**config.mk**
```make
export PLATFORM = asap7
export DESIGN_NAME = aes32_state_loader
export DESIGN_NICKNAME = d
export VERILOG_FILES = /design/src/rtl/aes32_state_loader.sv
export SDC_FILE = /design/constraint.sdc
export NUM_CORES = 1
export LEC_CHECK = 0
export ABC_AREA = 1
export BUFFER_PORTS_ARGS = -buffer_cell BUFx4_ASAP7_75t_R
export CAP_MARGIN = 20
export CORE_ASPECT_RATIO = 1.5
export CORE_MARGIN = 3
export CORE_UTILIZATION = 61
export CORNER = TC
export CTS_BUF_LIST = BUFx4_ASAP7_75t_R BUFx8_ASAP7_75t_R
export DETAILED_ROUTE_END_ITERATION = 12
export PLACE_DENSITY = 0.89
export RECOVER_POWER = 25
export SYNTH_ARGS = -nofsm -noshare
export SYNTH_HDL_FRONTEND = slang
export SYNTH_SLANG_ARGS = --single-unit
export TNS_END_PERCENT = 50
```
**constraint.sdc**
```tcl
# times in ps, capacitances in fF
create_clock -name clk -period 670 [get_ports clk]
set_input_delay 134 -clock clk [delete_from_list [all_inputs] [get_ports clk]]
set_output_delay 134 -clock clk [all_outputs]
set_load 0.5 [all_outputs]
```
**src/rtl/aes32_state_loader.sv**
```systemverilog
// Collects four 32-bit columns into one 128-bit AES state, optionally applying
// the initial AddRoundKey on capture, and holds it until the round stage takes it.
module aes32_state_loader #(
    parameter int ADD_KEY = 1
) (
    input  logic        clk,
    input  logic        rst,
    input  logic        in_valid,
    output logic        in_ready,
    input  logic [31:0] in_data,
    input  logic [31:0] key_word,
    input  logic        flush,
    output logic        out_valid,
    input  logic        out_ready,
    output logic [31:0] dout_0,
    output logic [31:0] dout_1,
    output logic [31:0] dout_2,
    output logic [31:0] dout_3,
    output logic [1:0]  word_cnt
);

    // Handshakes: a word moves when in_valid && in_ready; a state moves when
    // out_valid && out_ready. Neither side may depend on the other's valid.
    localparam logic [0:0] S_FILL = 1'b0;
    localparam logic [0:0] S_FULL = 1'b1;

    logic [0:0]  r_state;
    logic [1:0]  r_word_cnt;
    logic [31:0] r_col [4];

    logic        w_in_fill;
    logic        w_in_full;
    logic        w_handshake;
    logic        w_last_word;
    logic [31:0] w_cap_word;

    assign w_in_fill = (r_state == S_FILL);
    assign w_in_full = (r_state == S_FULL);

    // In FULL, a new word is only accepted when the held state leaves in the same cycle.
    assign in_ready = !rst && !flush && (w_in_fill || (w_in_full && out_ready));

    assign w_handshake = in_valid && in_ready;
    assign w_last_word = w_in_fill && (r_word_cnt == 2'd3);
    assign w_cap_word  = (ADD_KEY != 0) ? (in_data ^ key_word) : in_data;

    always_ff @(posedge clk or posedge rst) begin
        if (rst) begin
            r_state    <= S_FILL;
            r_word_cnt <= 2'd0;
            for (int i = 0; i < 4; i++) begin
                r_col[i] <= 32'h0;
            end
        end else begin
            if (w_handshake) begin
                r_col[r_word_cnt] <= w_cap_word;
                r_word_cnt        <= r_word_cnt + 2'd1;
            end else if (flush && w_in_fill) begin
                r_word_cnt <= 2'd0;
            end

            case (r_state)
                S_FILL: begin
                    if (w_handshake && w_last_word) begin
                        r_state <= S_FULL;
                    end
                end
                S_FULL: begin
                    if (out_ready) begin
                        r_state <= S_FILL;
                    end
                end
                default: r_state <= S_FILL;
            endcase
        end
    end

    assign out_valid = w_in_full;
    assign word_cnt  = r_word_cnt;
    assign dout_0    = r_col[0];
    assign dout_1    = r_col[1];
    assign dout_2    = r_col[2];
    assign dout_3    = r_col[3];

endmodule

```
# ---- Word-level counts from Yosys, hierarchy flattened
# Cells that the tools add are included.
dict set report totals {
  output_inout_bits 132
  register_bits 131
}
dict set report op_classes {
  n_reduce_logical 12
  n_eq_ne 1
  bitwise_logic 3
  mux 8
  n_addsub 1
  order_cmp 2
}
# cell n
set ops {}
lappend ops {{128-bit bitwise mux} 1}
lappend ops {{32-bit demux with 2-bit select} 1}
lappend ops {{32-bit two-way mux} 1}
lappend ops {{32-bit bitwise XOR} 1}
lappend ops {{1-bit logical AND} 8}
lappend ops {{2-bit two-way mux} 2}
lappend ops {{3-bit >= comparator, second input constant} 1}
lappend ops {{3-bit by 1-bit less-than comparator with 1-bit output, second input constant} 1}
lappend ops {{2-bit inverter with 3-bit output} 1}
lappend ops {{2-bit by 1-bit adder with 2-bit output, second input constant} 1}
lappend ops {{2-bit equality test, second input constant} 1}
lappend ops {{1-bit logical NOT} 2}
lappend ops {{1-bit two-way mux} 2}
lappend ops {{1-bit one-hot mux with 2 select lines} 1}
lappend ops {{2-bit nonzero test} 1}
lappend ops {{1-bit logical OR} 1}
lappend ops {{1-bit inverter} 1}

# ---- Longest topological paths before layout
# Gate-level depths: netlist of run 1.
dict set report depth {
  ltp_word 7
  depth_mapped 8
}

# ---- Least setup slack after synthesis of run 1
# No wires, ideal clock.
dict set report synth_timing {
  path_kind {input to register}
  start {in rst}
  end {reg r_col (netlist bit dout_2[12])}
  n_path_buf 1
  arrival_ps 437.9
  stages 7
  slack_ps 210.4
  path_cell_list {INVx3 NAND2x2 NOR3x2 NAND2x2 BUFx6f OAI21x1 NAND2x2}
}
dict set report synth_via {
  elab_chain_len 4
}
# element line_no
set synth_rtl {}
lappend synth_rtl {{start: declaration} 7} ;# input logic rst,
lappend synth_rtl {{1-bit logical NOT (no source line)} -}
lappend synth_rtl {{1-bit logical AND (2 in a row)} 41} ;# assign in_ready = !rst && !flush && (w_in_fill || (w_in_full && out_ready));
lappend synth_rtl {{1-bit logical AND} 43} ;# assign w_handshake = in_valid && in_ready;
lappend synth_rtl {{end signal: indexed assignment} 56} ;# r_col[r_word_cnt] <= w_cap_word;
lappend synth_rtl {{end: declaration} 29} ;# logic [31:0] r_col [4];
# No other way between the ends.
# A chain may end at the register's enable or synchronous reset.

# ---- Worst setup path after layout of run 1
dict set report layout_timing {
  start {in rst}
  end {out in_ready}
}
dict set report layout_via {
  elab_chain_len 3
}
# element line_no
set layout_rtl {}
lappend layout_rtl {{1-bit logical NOT (no source line)} -}
lappend layout_rtl {{1-bit logical AND (2 in a row)} 41}
lappend layout_rtl {{end: declaration} 9} ;# output logic in_ready,
# No other way between the ends.

==> out/results.tsv, run 1 <==
metric	value	unit
delay-heaviest family, CP	buffers and inverters	
Slew HR	0.122	
Routability Congestion	0.533	
worst hold slack	57.0	ps
total grt overflow	0	
io pins	201	
CTS sink count	131	
CP Buf/Inv Count	3	
# setup viols final	0	
Leak	106	nW
Max Clock Skew	5.40	ps
Worst IR Drop VDD	2.95	mV
GRT Total Usage	0.0847	
chip height	22.5	um
clk slew on worst S/H paths	18	ps
Residual DRC	0	
mapped cell area	111	sq um
share of cells above drive strength 1	0.283	
number of max-cap violations	0	
Mapped Cells	720	
clock power share	0.287	
crit-path most repeated cell	BUFx4	
XOR/XNOR share of the synthesized area	0.0461	
wire per inst	2.33	um
initial DRC count	173	
TritonCTS clock tree	built	
Die Wd	17.0	um
IO buf count	200	
Max Clk Rate	2300	MHz
reg2reg setup slack	258	ps
compound-gate portion of the synthesized area	0.136	
cts bufs inserted	17	
worst hold-check path type	reg -> reg	
Setup Fix Bufs, Post-CTS	0	
RSZ-0062 raised after global routing	no	
syn avg cell area	0.155	sq um
core area	178	sq um
Initial Utilization	0.627	
post-synthesis simple-gate area fraction	0.267	
crit path max fanout	68	
Longest Clk Path Bufs	2	
Hold-fix buffers, CTS	0	
Core Rows	60	
Worst Setup Start Kind	input port	
Post-Route WL	2710	um
status	completed	
crit path capture type	primary output	
clock latency on the worst-skew pair	79	ps
Adder-Cell Fraction of Synth Area	0	
Fin. Hold Viols	0	
crit path DAT	300	ps
P&R area growth vs syn	26.4	%
Pins Over Slew Limit	0	
slowest stage delay, CP	47	ps
worst setup path category	in -> out	
Stages on worst setup path	5	
routed via count	7465	
H-tree Lvls	4	
DP HPWL	2100	um
Comb power frac	0.345	
Internal Power	0.000462	W
Resized Gates After CTS	0	
slowest CP cell	NAND2x2	
Detail Route Antenna Nets	0	
Total Power	0.000694	W
largest net degree at the start of global routing	69	
fin cells	1163	
routed vias/inst	6.42	
layout net count	1100	
Cell variety after synth	22	
Final period util	0.648	
Min Clock Period, post-route	434	ps
sequential element share of the synthesized area	0.446	
CTS root buf	BUFx4	
Worst EP required	536	ps
Cells after DPL	1132	
Finished Core Util	0.792	
Pre-Repair DR Iteration Count	4	
Power Dens Cells	4940	nW/um^2
Die ar.	384	sq um
main combinational cell family by area after synthesis	simple AND/OR/NAND/NOR gates	
Yosys warning total	1	
flops & latches, synth	131	
Sw Pwr	0.000233	W
hold depth	1	
Net Sw Frac	0.335	
TNS Setup	0	ps
Worst Tran Pin Value	281	ps
Seq pwr share	0.369	
n_diodes	0	
CP Cell Sequence	BUFx4, INVx4, NAND2x2, NOR2x1, BUFx4	
first-pass GRT wire length	4060	um
worst-case reg-to-reg path depth	4	
vias in the first global route	6883	
[area by class of cell]
cell class / count / area [sq um]
multi-input cells: 405 / 50.0
inverters: 135 / 6.05
clock inverters: 11 / 0.977
fillers: 836 / 36.9
flip-flops and latches: 131 / 49.7
tie cells: 131 / 5.73
repair buffers: 210 / 21.4
well taps: 120 / 3.50
clock buffers: 20 / 3.35
[kinds of logic after synthesis]
kind of cell / count (synthesis)
and+or+nand+nor: 243
buffers and inverters: 183
DFF: 131
AOI/OAI and AO/OA: 130
xor gates and xnor gates: 32
other: 1
[metrics by stage]
step                      worst slack, ps  area [sq um]
after global placement                165           136
after CTS                             230           141
final                                 236           141
after detailed placement              161           136
after global routing                  225           141
after floorplan                       210           117
[layer usage]
layer  part of all wire  wire length (um)  up-vias  global-route usage
M5                0.068               184        0              0.0359
M3                 0.50              1360      543               0.172
M6                    0                 0        0                   0
M2                 0.28               752     4092               0.153
M7                    0                 0        -                   0
M1                    -                 -     2706                   -
M4                 0.15               411      124              0.0544
[worst paths after layout]
check / end / start
worst min-delay path: dout_3[29]$_DFFE_PP0P_ / dout_3[29]$_DFFE_PP0P_
worst max-delay path: in_ready / rst
worst min register to register: dout_3[29]$_DFFE_PP0P_ / dout_3[29]$_DFFE_PP0P_
max in group asynchronous: dout_2[16]$_DFFE_PP0P_ / rst
worst max register to register: dout_0[12]$_DFFE_PP0P_ / word_cnt[1]$_DFFE_PP0P_
min in group asynchronous: out_valid$_DFF_PP0_ / rst
[flip-flops by register name, summed over array words and instances, names as in the netlist]
register   count
out_valid      1
dout_0        32
dout_3        32
dout_2        32
word_cnt       2
dout_1        32
[power by group through the flow]
| stage | sequential, W | clock, W | combinational [W] |
|---|---|---|---|
| 2_1_floorplan | 0.000258 | 0 | 0.000141 |
| 3_3_place_gp | 0.000260 | 0 | 0.000241 |
| 3_5_place_dp | 0.000260 | 0 | 0.000243 |
| 4_1_cts | 0.000256 | 0.000200 | 0.000245 |
| 5_1_grt | 0.000257 | 0.000207 | 0.000255 |
| 6_report | 0.000256 | 0.000199 | 0.000240 |
[synthesized netlist by cell type]
cell type / n / area [sq um]
TIEHIx1: 1 / 0.0437
NAND2x2: 13 / 1.90
XOR2x2: 32 / 5.13
NOR2x1: 36 / 3.15
BUFx2: 21 / 1.53
AOI21x1: 32 / 3.73
DFFASRHQNx1: 131 / 49.7
OAI21x1: 97 / 11.3
NAND3x2: 1 / 0.292
NOR2x2: 2 / 0.292
BUFx6f: 13 / 1.90
INVx1: 131 / 5.73
BUFx3: 6 / 0.525
NOR3x2: 1 / 0.292
NAND2x1: 90 / 7.87
INVx3: 2 / 0.146
AND2x2: 1 / 0.0875
BUFx4f: 3 / 0.350
BUFx12f: 5 / 1.31
NAND3x1: 99 / 15.9
INVx2: 2 / 0.117
AO21x1: 1 / 0.0875
[layout by cell type (no fill, tap or decap)]
master and n:
BUFx4 202, NOR2x2 2, INVx3 3, OAI21x1 97
BUFx8 18, NAND3x1 99, INVx4 5, NAND3x2 1
XOR2x2 32, BUFx6f 2, NOR2x1 36, NOR3x2 1
INVx2 2, INVx5 4, BUFx2 1, INVx6 1
NAND2x1 90, AO21x1 1, NAND2x2 13, AND2x2 1
INVx1 131, BUFx3 7, DFFASRHQNx1 131, AOI21x1 32
TIEHIx1 131
Power figures use the tool's default switching activity.
==> run 2, diff against run 1 <==
--- a/config.mk
+++ b/config.mk
@@ -5,16 +5,16 @@
 export SDC_FILE = /design/constraint.sdc
 export NUM_CORES = 1
 export LEC_CHECK = 0
-export ABC_AREA = 1
+export ABC_AREA = 0
 export BUFFER_PORTS_ARGS = -buffer_cell BUFx4_ASAP7_75t_R
 export CAP_MARGIN = 20
 export CORE_ASPECT_RATIO = 1.5
 export CORE_MARGIN = 3
-export CORE_UTILIZATION = 61
+export CORE_UTILIZATION = 55
 export CORNER = TC
 export CTS_BUF_LIST = BUFx4_ASAP7_75t_R BUFx8_ASAP7_75t_R
 export DETAILED_ROUTE_END_ITERATION = 12
-export PLACE_DENSITY = 0.89
+export PLACE_DENSITY = 0.84
 export RECOVER_POWER = 25
 export SYNTH_ARGS = -nofsm -noshare
 export SYNTH_HDL_FRONTEND = slang
==> constraint.sdc (replaced) <==
# times in ps, capacitances in fF
create_clock -name clk -period 400 [get_ports clk]
set_input_delay 80 -clock clk [delete_from_list [all_inputs] [get_ports clk]]
set_output_delay 80 -clock clk [all_outputs]
set_load 0.5 [all_outputs]
==> run 2 against run 1 <==
Against the previous run:
- the flow now finishes with violations (slew limit)
- count of clock-buffer cells in the layout did not move
- wire length decreased by 12%
- global-route usage fell by 0.47 points
- sequential cell count unchanged
- non-clock buffer count shrank 3
- cell count fell by 9.7%
- worst setup slack got worse by 160 ps
- largest cell class is now registers
==> out/results.tsv, run 2 <==
metric	value	unit	change
status	finished with violations		
failing checks	slew limit		
RSZ-0062 raised after global routing	no		
Longest Clk Path Bufs	2		unchanged
H-tree Lvls	4		unchanged
flops & latches, synth	131		unchanged
CP Buf/Inv Count	3		unchanged
CP Cell Sequence	BUFx4, INVx1, BUFx2		
clock latency on the worst-skew pair	78	ps	about the same
Post-Route WL	2370	um	-12%
TritonCTS clock tree	built		
# fillers	785		-6.1%
total grt overflow	0		unchanged
Yosys warning total	1		unchanged
Comb power frac	0.418		+0.073
Resized Gates After CTS	0		unchanged
Mapped Cells	596		-17%
fraction of registers with async set/reset	1.00		unchanged
Seq pwr share	0.405		+0.036
delay-heaviest family, CP	buffers and inverters		
crit path max fanout	51		-25%
fin cells	1050		-9.7%
worst hold-check path type	in -> reg		
Cell variety after synth	23		+4.5%
clk slew on worst S/H paths	17	ps	about the same
Worst Tran Pin Value	422	ps	+141 ps
cell taking the most area after synthesis	DFFASRHQNx1		
Slew HR	-0.320		-0.441
Worst Hold Launch	out_ready		
number of max-cap violations	0		unchanged
Core Rows	56		-6.7%
IO buf count	200		unchanged
Setup Fix Bufs, Post-CTS	0		unchanged
CTS root buf	BUFx4		
DP HPWL	1880	um	-10%
io pins	201		unchanged
TNS Setup	0	ps	unchanged
crit path DAT	422	ps	+122 ps
Critical Path Start	rst		
GRT Total Usage	0.0800		-0.00468
# setup viols final	0		unchanged
Yosys top cell area share	0.557		+0.110
routed vias/inst	6.01		-6.3%
list of most frequent post-synthesis cells	INVx1, DFFASRHQNx1, OA21x2		
mapped cell area	89.2	sq um	-20%
Routability Congestion	0.563		+5.6%
Leak	93.2	nW	-12%
Die Wd	16.4	um	-3.7%
Pre-Repair DR Iteration Count	3		-1
Internal Power	0.00134	W	+190%
Detail Route Antenna Nets	0		unchanged
sequential element share of the synthesized area	0.557		+0.110
slowest stage delay, CP	175	ps	+128 ps
Main synth FF type	DFFASRHQNx1		
first-pass GRT wire length	3520	um	-13%
Pins Over Slew Limit	52		+52
Power Dens Cells	15500	nW/um^2	+210%
Hold-fix buffers, CTS	0		unchanged
vias in the first global route	6126		-11%
reg2reg setup slack	87	ps	-171 ps
Worst Setup Start Kind	input port		
chip height	21.6	um	-4.2%
commonest non-fill, non-tap cell in the layout	BUFx4		
Cells after DPL	1018		-10%
cts bufs inserted	17		unchanged
Min Clock Period, post-route	326	ps	
crit path capture type	async pin		
most frequent cells in the layout	BUFx4, INVx1, DFFASRHQNx1, TIEHIx1, OA21x2		
Max Clk Rate	3070	MHz	
layout net count	994		-9.6%
Fin. Hold Viols	0		unchanged
clock power share	0.177		-0.110
syn avg cell area	0.150	sq um	-3.2%
reg2reg start	out_valid$_DFF_PP0_		
Net Sw Frac	0.286		-0.0490
routed via count	6314		-15%
share of cells above drive strength 1	0.464		+0.181
count leader, synth	INVx1		
Worst EP required	497	ps	-39 ps
Max Clock Skew	5.13	ps	-0.273 ps
n_diodes	0		unchanged
core area	157	sq um	-12%
top cells by area, synth	DFFASRHQNx1, OA21x2, NAND2x1		
Die ar.	354	sq um	-7.7%
initial DRC count	172		-0.58%
largest net degree at the start of global routing	65		-5.8%
Residual DRC	0		unchanged
CTS sink count	131		unchanged
worst setup path category	in -> async		
wire per inst	2.26	um	-3.1%
Worst IR Drop VDD	6.54	mV	+120%
P&R area growth vs syn	35.8	%	
Sw Pwr	0.000539	W	+130%
Final period util	0.814		
slowest CP cell	INVx1		
Initial Utilization	0.569		-0.0577
## run 2: changes by cell type in the layout (fill, tap and decap cells not counted), moves of 3 or more
cell	previous run	this run
AOI21x1	32	0
OR2x2	0	32
NAND2x2	13	0
OA21x2	0	128
OR4x1	0	3
NOR2x1	36	1
OAI21x1	97	1
NAND3x1	99	0
NAND2x1	90	97
BUFx3	7	2
## run 2: final timing paths
check,to,depth (start not counted)
hold / removal,out_valid$_DFF_PP0_,3
setup / recovery,dout_3[15]$_DFFE_PP0P_,3
min in group asynchronous,word_cnt[0]$_DFFE_PP0P_,2
hold reg to reg,word_cnt[1]$_DFFE_PP0P_,1
max in group clk,dout_2[16]$_DFFE_PP0P_,5
setup reg to reg,dout_2[16]$_DFFE_PP0P_,5
## run 2: metal layers
metal | track usage | up-vias | routed length [um] | part of all wire
M7 | 0 | - | 0 | 0
M6 | 0 | 0 | 0 | 0
M5 | 0.0358 | 0 | 179 | 0.075
M4 | 0.0510 | 137 | 346 | 0.15
M3 | 0.170 | 472 | 1200 | 0.50
M2 | 0.135 | 3394 | 652 | 0.27
M1 | - | 2311 | - | -
## run 2: through the flow
stage          total power, W  area (sq um)   util  hold WS, ps  worst slack (ps)
2_1_floorplan         0.00116          94.9      -         59.7               137
3_3_place_gp          0.00155           117  0.746         61.9              81.6
3_5_place_dp          0.00157           117  0.746         64.8              76.6
4_1_cts               0.00190           121  0.774         40.1              91.1
5_1_grt               0.00195           121  0.773         40.1              55.4
6_report              0.00188           121  0.773         43.0              74.4
## run 2: power groups by stage
stage / clock (W) / combinational [W] / sequential (W)
final: 0.000332 / 0.000787 / 0.000763
after global routing: 0.000347 / 0.000834 / 0.000773
after CTS: 0.000333 / 0.000804 / 0.000763
after detailed placement: 0 / 0.000799 / 0.000771
after global placement: 0 / 0.000788 / 0.000766
after floorplan: 0 / 0.000405 / 0.000755
## run 2: tightest hold or removal path, cell delays in order
cell and delay, ps:
BUFx4 20, NOR2x2 14, AO21x1 21
## run 2: layout make-up
type	count	area [sq um]	area share
Clock buffer	20	3.43	0.0283
Clock inverter	12	0.977	0.00806
Inverter	134	5.88	0.0485
Multi-Input combinational cell	303	31.1	0.256
Sequential cell	131	49.7	0.410
Tap cell	112	3.27	0.0269
Tie cell	131	5.73	0.0473
Timing Repair Buffer	207	21.2	0.175
## run 2: kinds of logic after synthesis
family                 share of synthesized area
other                                   0.000490
AND/OR/NAND/NOR                            0.139
flip-flops                                 0.557
AO/OA/AOI/OAI                              0.152
buffers and inverters                     0.0946
XOR/XNOR                                  0.0575
